**src/rtl/instr_fetch.sv**
```systemverilog
// Instruction fetch unit: walks a PC through program memory and buffers
// {pc, instr} pairs in a 2-entry FIFO, with branch redirect and halt/resume.
//
// state  | meaning
// IDLE   | out of reset, waiting for start; branches ignored
// FETCH  | pushing one instruction per cycle while the FIFO has room
// HALTED | fetch suspended, PC frozen, queued entries still drain
module instr_fetch #(
  parameter logic [7:0] RESET_PC = 8'h00
) (
  input  logic       clk,
  input  logic       rst_n,
  input  logic       start,
  input  logic       halt,
  output logic [7:0] prog_addr,
  input  logic [7:0] prog_data,
  output logic [7:0] instr,
  output logic [7:0] instr_pc,
  output logic       instr_valid,
  input  logic       instr_ready,
  input  logic       branch_valid,
  input  logic [7:0] branch_target,
  output logic [1:0] fifo_count
);

  typedef enum logic [1:0] {IDLE, FETCH, HALTED} state_t;

  state_t     state, state_nxt;
  logic [7:0] pc;
  logic [7:0] head_pc, head_instr;
  logic [7:0] tail_pc, tail_instr;
  logic [1:0] count;
  logic       pop, push, flush;

  assign prog_addr   = pc;
  assign instr       = head_instr;
  assign instr_pc    = head_pc;
  assign instr_valid = (count != 2'd0);
  assign fifo_count  = count;

  assign pop   = instr_valid & instr_ready;
  assign flush = branch_valid & (state != IDLE);
  // A full FIFO can still accept a push when the head leaves on the same edge.
  assign push  = (state == FETCH) & ~halt & ~branch_valid & ((count < 2'd2) | pop);

  always_comb begin
    state_nxt = state;
    case (state)
      IDLE:    if (start && !halt) state_nxt = FETCH;
      FETCH:   if (halt)           state_nxt = HALTED;
      HALTED:  if (start && !halt) state_nxt = FETCH;
      default:                     state_nxt = IDLE;
    endcase
  end

  always_ff @(posedge clk or negedge rst_n) begin
    if (!rst_n) state <= IDLE;
    else        state <= state_nxt;
  end

  always_ff @(posedge clk or negedge rst_n) begin
    if (!rst_n)     pc <= RESET_PC;
    else if (flush) pc <= branch_target;
    else if (push)  pc <= pc + 8'd1;
  end

  always_ff @(posedge clk or negedge rst_n) begin
    if (!rst_n) begin
      count      <= 2'd0;
      head_pc    <= 8'h00;
      head_instr <= 8'h00;
      tail_pc    <= 8'h00;
      tail_instr <= 8'h00;
    end else if (flush) begin
      count <= 2'd0;
    end else begin
      case ({push, pop})
        2'b10: begin
          if (count == 2'd0) begin
            head_pc    <= pc;
            head_instr <= prog_data;
          end else begin
            tail_pc    <= pc;
            tail_instr <= prog_data;
          end
          count <= count + 2'd1;
        end
        2'b01: begin
          head_pc    <= tail_pc;
          head_instr <= tail_instr;
          count      <= count - 2'd1;
        end
        2'b11: begin
          if (count == 2'd1) begin
            head_pc    <= pc;
            head_instr <= prog_data;
          end else begin
            head_pc    <= tail_pc;
            head_instr <= tail_instr;
            tail_pc    <= pc;
            tail_instr <= prog_data;
          end
        end
        default: ;
      endcase
    end
  end

endmodule

```
**config.mk**
```make
export PLATFORM = ihp-sg13g2
export DESIGN_NAME = instr_fetch
export DESIGN_NICKNAME = d
export VERILOG_FILES = /design/src/rtl/instr_fetch.sv
export SDC_FILE = /design/constraint.sdc
export NUM_CORES = 1
export LEC_CHECK = 0
export BUFFER_PORTS_ARGS = -buffer_cell sg13g2_buf_4
export CORE_AREA = 18 18 104 107
export CTS_CLUSTER_DIAMETER = 40
export DETAILED_ROUTE_END_ITERATION = 6
export DIE_AREA = 0 0 122 125
export PLACE_DENSITY_LB_ADDON = 0.3
export SLEW_MARGIN = 40
export SYNTH_ARGS = -nofsm -noshare
export SYNTH_HDL_FRONTEND = slang
export SYNTH_SLANG_ARGS = --single-unit
```
**constraint.sdc**
```tcl
create_clock -name clk -period 1.39 [get_ports clk]
set_input_delay 0.0695 -clock clk [delete_from_list [all_inputs] [get_ports clk]]
set_output_delay 0.0695 -clock clk [all_outputs]
set_load 0.01 [all_outputs]
```
==> impl_metrics.ini, run 1 <==
[status]
status = completed

[yosys]
ys_seq_area_share_pct = 54.5
synth_cells = 182
synth_comb_area_leader = multiplexers
synth_area_leader_cell = dfrbpq_1
synth_seq_cells = 44
ys.flop_type = dfrbpq_1
ys_types = 28
syn_area_um2 = 3960
netlist.area_leader.share_pct = 54.5
postSynthAreaPerCell_um2 = 21.7
yosysWarnings = 1
synth-simple-area-share_pct = 8.62
synth_area_leaders = dfrbpq_1 54%, mux2_1 19%, mux2_2 3.5%
synth_compound_area_share_pct = 7.70
synth_mux_area_share_pct = 22.8
syn-num-nets = 204
yosys.area_share.xor_xnor_pct = 0.367

[setup_path]
critical_path_class = reg -> reg
cp-end-kind = flop
r2r_setup_slack_ns = 0.06
rr_startpoint = state[0]
path_cells = nor2b_2 -> a21oi_2 -> o21ai_1 -> buf_4 -> mux2_1 -> mux2_1
worst_r2r_endpoint = instr[3]
critPathSlowestCell = dfrbpq_1
cp.required_ns = 1.50
cp_max_fo = 8
rr_worst_depth = 6
critPathLaunchType = flop
slowest_delay_ns = 0.22
critPathArrivalTime_ns = 1.43
startpoint = state[0]
critical_path.endpoint = instr[3]
worst_path_most_repeated_cell = mux2_1

[finish]
diodes = 0
mostFrequentLayoutCell = buf_4
nets = 277
drive_gt1_share_pct = 28.0
area_delta_synth_final_pct = 21.6
final_cell_mix = 59 x buf_4, 44 x dfrbpq_1, 42 x mux2_1
instances_no_fill = 257

[place]
place_hpwl_um = 5290
port_buffers = 48
gp_congestion = 0.509
place_ws_ns = 0.0917
place_inst = 242

[clock_tree]
cts.repair.resized = 0
cts_max_path_buffers = 2
htree_num_levels = 3
clock-sinks = 44
cts_tree = built
clock_latency_ns = 0.22
clk_pin_slew_ns = 0.05
cts-buffers-inserted = 9
cts_root_buf = buf_4

[power]
p_leak_nw = 203
irDropWorstVdd_uv = 3840
p_total_mw = 3.72
power.density_nw_per_um2 = 774

[sta]
slew_violations = 0
setup_slack_ns = 0.0645
finalHoldViolations = 0
whs_ns = 0.0231
skew_ns = 0.00423
fin_crit_sh_pct = 95.4
setup_viol = 0
tightest_slew_ns = 0.278
drv_fanout = 0
timing.fmax_mhz = 754
relSlewSlack_pct = 88.9
finalCriticalPeriod_ns = 1.33

[detailed_routing]
wl_per_cell_um = 25.7
via_per_inst = 5.91
dr.pass1.iters = 4
route.vias.total = 1520
metal3WireLength_um = 2950
wl_metal4_um = 77
drc = 0
drt-metal2-wl_um = 3590
wl_um = 6610
drtAntennaViolNets = 0
drtIter0Drc = 66

[floorplanning]
start_util_pct = 53.2
rows = 23
fp.coreArea_um2 = 7430
fp.dieArea_um2 = 15300
die_width_um = 122
pin_count = 49
nWellTaps = 0
dieHeight_um = 125

[run]
drv_cap = 0

[worst_hold_path]
worst_hold_path_type = in -> reg

[global_route]
grt_antenna_before_repair = 0
grt_max_degree = 9
grt_use_total_pct = 6.10
grt_pass1_vias = 1604
grt_pass1_wl_um = 10300
grt.overflow.total = 0
==> flip-flops by register name, indices dropped and copies added, names as in the netlist <==
| signal | count |
|---|---|
| instr_pc | 8 |
| tail_pc | 8 |
| state | 2 |
| prog_addr | 8 |
| fifo_count | 2 |
| instr | 8 |
| tail_instr | 8 |
==> area by class of cell <==
type	count	area (um2)
clock buffers	9	131
clock inverters	4	21.8
fillers	345	2620
inverters	10	54.4
multi-input cells	120	1560
flip-flops and latches	44	2160
repair buffers	70	884
==> kinds of logic (layout without fill, tap and decap cells) <==
| family | count (synthesis) | count (layout) |
|---|---|---|
| AO/OA/AOI/OAI | 31 | 31 |
| XOR/XNOR | 1 | 1 |
| buffers and inverters | 18 | 93 |
| flip-flops | 44 | 44 |
| multiplexers | 49 | 49 |
| AND/OR/NAND/NOR | 39 | 39 |
==> worst max-delay path: cells and delay by family, from the launching register on <==
family	cells	cell delay, ns
compound gates	2	0.30
mux	2	0.29
flops	1	0.22
buf+inv	1	0.21
simple gates	1	0.19
==> power breakdown <==
part | switching, mW | internal, mW
clock | 0.274 | 0.247
sequential | 0.175 | 2.18
combinational | 0.301 | 0.548
total | 0.749 | 2.97
==> synthesized netlist by cell type (3+ instances only) <==
cell type   n
a21oi_1     8
a22oi_1     5
and2_1      3
and3_1      4
dfrbpq_1   44
inv_1      10
mux2_1     42
mux2_2      7
nand2_1    11
nand3_1     3
nor2_1      9
o21ai_1    15
==> repair_timing <==
| item | 4_1_cts | 5_1_grt |
|---|---|---|
| setup endpoints to repair | 0 | 1 |
| hold buffers | 1 | 0 |
| setup buffers | 0 | 1 |
| endpoints found under the hold margin | 1 | 0 |
==> routing by layer <==
| metal | vias up | global-route usage [%] | part of all wire (%) |
|---|---|---|---|
| Metal1 | 823 | - | - |
| Metal4 | 0 | 0 | 1.2 |
| Metal5 | - | 0 | 0 |
| Metal2 | 673 | 15.3 | 54 |
| Metal3 | 24 | 9.64 | 45 |
==> worst min-delay path by stage <==
stage / end / depth (start not counted) / start
floorplan: state[0] / 1 / halt
global placement: state[0] / 2 / halt
detailed placement: state[0] / 2 / halt
CTS: prog_addr[4] / 3 / branch_target[4]
global route: prog_addr[3] / 1 / rst_n
finish: prog_addr[4] / 3 / branch_target[4]
==> per-stage QoR <==
step                setup TNS [ns]  util, %  instance area (um2)
global route               -0.0120     64.7                 4810
CTS                              0     64.6                 4800
detailed placement               0     62.4                 4630
global placement                 0     62.4                 4630
finish                           0     64.7                 4810
floorplan                        0        -                 3960
Note: power is estimated with default switching activity, not from simulation.
==> run 2, diff against run 1 <==
--- a/config.mk
+++ b/config.mk
@@ -11,6 +11,7 @@
 export DETAILED_ROUTE_END_ITERATION = 6
 export DIE_AREA = 0 0 122 125
 export PLACE_DENSITY_LB_ADDON = 0.3
+export REMOVE_ABC_BUFFERS = 1
 export SLEW_MARGIN = 40
 export SYNTH_ARGS = -nofsm -noshare
 export SYNTH_HDL_FRONTEND = slang
==> impl_metrics.ini, run 2 (synthesized netlist as in run 1, its figures left out) <==
[sta]
timing.fmax_mhz = 784
whs_ns = 0.0315
slew_violations = 0
relSlewSlack_pct = 86.8
rsz0062_at_grt = false
drv_fanout = 0
fin_crit_sh_pct = 91.7
fin_tns_setup_ns = 0
finalHoldViolations = 0
finalCriticalPeriod_ns = 1.28
skew_ns = 0.00510
tightest_slew_ns = 0.331
setup_viol = 0

[setup_path]
cp-end-kind = flop
critPathLaunchType = flop
cp.required_ns = 1.50
critical_path_class = reg -> reg
critPathArrivalTime_ns = 1.38
cp_max_fo = 7

[floorplanning]
fp.coreArea_um2 = 7430
dieHeight_um = 125
rows = 23
pin_count = 49
start_util_pct = 53.2
nWellTaps = 0
die_width_um = 122
fp.dieArea_um2 = 15300

[power]
clkPwrFrac_pct = 14.1
power.density_nw_per_um2 = 772
p_comb_share_pct = 23.1
intPower_mw = 2.98
irDropWorstVdd_uv = 6500
p_switching_uw = 747
p_seq_share_pct = 62.9
p_leak_nw = 202
p_sw_share_pct = 20.0

[clock_tree]
clock_latency_ns = 0.23
cts.repair.resized = 0
cts_max_path_buffers = 2
clock-sinks = 44
htree_num_levels = 3
cts_root_buf = buf_4
clk_pin_slew_ns = 0.05
cts-buffers-inserted = 9
cts_tree = built

[status]
status = completed

[run]
drv_cap = 0

[detailed_routing]
drtAntennaViolNets = 0
route.vias.total = 1491
drtIter0Drc = 94
wl_um = 6390
dr.pass1.iters = 4
via_per_inst = 5.87
wl_per_cell_um = 25.1
drc = 0

[finish]
mostFrequentLayoutCell = buf_4
diodes = 0
area_delta_synth_final_pct = 22.1
final_cell_mix = 58 x buf_4, 44 x dfrbpq_1, 42 x mux2_1
drive_gt1_share_pct = 29.1
nets = 274
finish.utilization_pct = 65.0

[global_route]
grt_max_degree = 9
grt_pass1_wl_um = 9840
grt_pass1_vias = 1572
grt.overflow.total = 0
grt_antenna_before_repair = 0
grt_use_total_pct = 5.89

[place]
gp_congestion = 0.521
port_buffers = 48
place_hpwl_um = 5070

[worst_hold_path]
worst_hold_path_type = in -> reg
## run 2: cell type report
type                            instances  area (um2)
Fill cell                             340        2600
Clock inverter                          4        21.8
Clock buffer                            9         131
Inverter                               10        54.4
Sequential cell                        44        2160
Multi-Input combinational cell        120        1560
Timing Repair Buffer                   67         904
## run 2: metrics by stage
stage / cell area, um2 / total power [mW] / setup WS [ns] / instances
floorplan: 3770 / 2.71 / -0.184 / 174
global placement: 4660 / 3.23 / 0.184 / 240
detailed placement: 4660 / 3.25 / 0.129 / 240
CTS: 4830 / 3.77 / 0.110 / 254
global route: 4830 / 3.90 / 0.0275 / 254
finish: 4830 / 3.73 / 0.115 / 254
## run 2: repair_timing
action,4_1_cts,5_1_grt
hold buffers,1,0
hold endpoints to repair,1,0
setup endpoints to repair,0,0
setup buffers,0,0
## run 2: worst paths after layout
check                                       from            to  slack [ns]  cells past startpoint
worst max-delay path                    state[0]   instr_pc[0]        0.11                      6
worst min-delay path            branch_target[4]  prog_addr[4]        0.03                      3
worst max register to register          state[0]   instr_pc[0]        0.11                      6
worst min register to register        tail_pc[6]    tail_pc[6]        0.32                      1
max in group asynchronous                  rst_n    tail_pc[7]        0.93                      3
min in group asynchronous                  rst_n      state[0]        0.06                      1
## run 2: worst max-delay path, cell delays in order, from the launching register on
cell and delay [ns]:
dfrbpq_1 0.22, nor2b_2 0.18, a21oi_2 0.08, o21ai_1 0.19, buf_4 0.20, mux2_1 0.17
mux2_1 0.12
## run 2: power groups by stage
stage               registers [mW]  clock network, mW  logic [mW]
floorplan                     2.39                  0       0.324
global placement              2.36                  0       0.861
detailed placement            2.37                  0       0.874
CTS                           2.35              0.537       0.879
global route                  2.38              0.582       0.934
finish                        2.34              0.524       0.861
## run 2: per-layer routing
metal	wire length [um]	vias up	GRT usage [%]
Metal3	2990	18	9.84
Metal5	0	-	0
Metal2	3330	656	14.1
Metal4	65	0	0
Metal1	-	817	-
==> run 3, diff against run 2 <==
--- a/config.mk
+++ b/config.mk
@@ -7,7 +7,7 @@
 export LEC_CHECK = 0
 export BUFFER_PORTS_ARGS = -buffer_cell sg13g2_buf_4
 export CORE_AREA = 18 18 104 107
-export CTS_CLUSTER_DIAMETER = 40
+export CTS_BUF_LIST = sg13g2_buf_8
 export DETAILED_ROUTE_END_ITERATION = 6
 export DIE_AREA = 0 0 122 125
 export PLACE_DENSITY_LB_ADDON = 0.3
==> impl_metrics.ini, run 3 (synthesized netlist as in run 1, its figures left out) <==
[status]
status = completed

[floorplanning]
die_width_um = 122
rows = 23
fp.dieArea_um2 = 15300
fp.coreArea_um2 = 7430
start_util_pct = 53.2
pin_count = 49
dieHeight_um = 125
nWellTaps = 0

[global_route]
grt_use_total_pct = 6.00
grt_antenna_before_repair = 0
grt_pass1_vias = 1581
grt_max_degree = 9
grt_pass1_wl_um = 10000
grt.overflow.total = 0

[power]
clkPwrFrac_pct = 20.0
p_switching_uw = 789
p_sw_share_pct = 19.7
p_total_mw = 4.01
p_seq_share_pct = 58.6
intPower_mw = 3.22
p_leak_nw = 202
irDropWorstVdd_uv = 6580
p_comb_share_pct = 21.4
power.density_nw_per_um2 = 820

[sta]
relSlewSlack_pct = 86.5
drv_fanout = 0
setup_viol = 0
skew_ns = 0.00293
whs_ns = 0.0464
finalCriticalPeriod_ns = 1.26
rsz0062_at_grt = false
timing.fmax_mhz = 791
slew_violations = 0
tightest_slew_ns = 0.338
finalHoldViolations = 0
fin_crit_sh_pct = 91.0

[finish]
diodes = 0
fill_cells = 329
area_delta_synth_final_pct = 23.7
nets = 273
mostFrequentLayoutCell = buf_4
final_cell_mix = 49 x buf_4, 44 x dfrbpq_1, 42 x mux2_1
drive_gt1_share_pct = 29.2
instances_no_fill = 253

[clock_tree]
clock_latency_ns = 0.17
cts_setup_buffers = 0
cts_tree = built
ctsHoldBuffers = 0
cts-buffers-inserted = 9
clock-sinks = 44
cts_max_path_buffers = 2
cts.repair.resized = 0
clk_pin_slew_ns = 0.03
cts_root_buf = buf_8
htree_num_levels = 3

[detailed_routing]
drtIter0Drc = 97
wl_per_cell_um = 25.5
drc = 0
drtAntennaViolNets = 0
route.vias.total = 1484
dr.pass1.iters = 4
via_per_inst = 5.87
wl_um = 6460

[worst_hold_path]
worst_hold_path_type = in -> reg

[place]
place_hpwl_um = 5070
place_inst = 240
gp_congestion = 0.521
port_buffers = 48

[setup_path]
cp-end-kind = flop
critPathSlowestCell = dfrbpq_1
worst_path_most_repeated_cell = mux2_1
cp_max_fo = 7
critical_path_class = reg -> reg
cp.required_ns = 1.44
critPathArrivalTime_ns = 1.31
r2r_setup_slack_ns = 0.13
path_cells = nor2b_2 -> a21oi_2 -> o21ai_1 -> buf_4 -> mux2_1 -> mux2_1
critPathLaunchType = flop
slowest_delay_ns = 0.21

[run]
drv_cap = 0
-- run 3: area by class of cell --
cell class | count | area [um2] | share of cell area (%)
clock buffers | 9 | 212 | 4.34
repair buffers | 66 | 887 | 18.1
flip-flops and latches | 44 | 2160 | 44.0
multi-input cells | 120 | 1560 | 31.9
clock inverters | 4 | 21.8 | 0.445
inverters | 10 | 54.4 | 1.11
-- run 3: power groups by stage --
stage,clock network (mW),logic (mW),registers (mW)
after floorplan,0,0.324,2.39
after global placement,0,0.861,2.36
after detailed placement,0,0.874,2.37
after CTS,0.819,0.878,2.36
after global routing,0.868,0.932,2.39
final,0.803,0.860,2.35
-- run 3: through the flow --
step / TNS [ns] / area (um2) / worst slack, ns / utilization [%]
after floorplan: -2.94 / 3770 / -0.184 / -
after CTS: 0 / 4890 / 0.120 / 65.9
final: 0 / 4890 / 0.125 / 65.9
after global routing: 0 / 4890 / 0.0412 / 65.9
after detailed placement: 0 / 4660 / 0.129 / 62.7
after global placement: 0 / 4660 / 0.184 / 62.7
-- run 3: worst paths after layout --
| check | start | end | cells past startpoint |
|---|---|---|---|
| worst max-delay path | state[0] | instr_pc[0] | 6 |
| worst min-delay path | halt | state[0] | 2 |
| worst max register to register | state[0] | instr_pc[0] | 6 |
| worst min register to register | tail_pc[6] | tail_pc[6] | 1 |
| max in group asynchronous | rst_n | tail_instr[0] | 3 |
| min in group asynchronous | rst_n | state[0] | 1 |
-- run 3: critical path, delay by kind of cell (launching register included) --
kind                   cells  cell delay (ns)
AO/OA/AOI/OAI              2             0.27
multiplexers               2             0.28
flip-flops                 1             0.21
AND/OR/NAND/NOR            1             0.18
buffers and inverters      1             0.19
-- run 3: routing by layer --
metal,share of wire [%],GRT usage [%],vias to the layer above,routed length (um)
Metal2,53,14.6,652,3420
Metal4,0.95,0,0,61
Metal5,0,0,-,0
Metal1,-,-,819,-
Metal3,46,9.89,13,2980
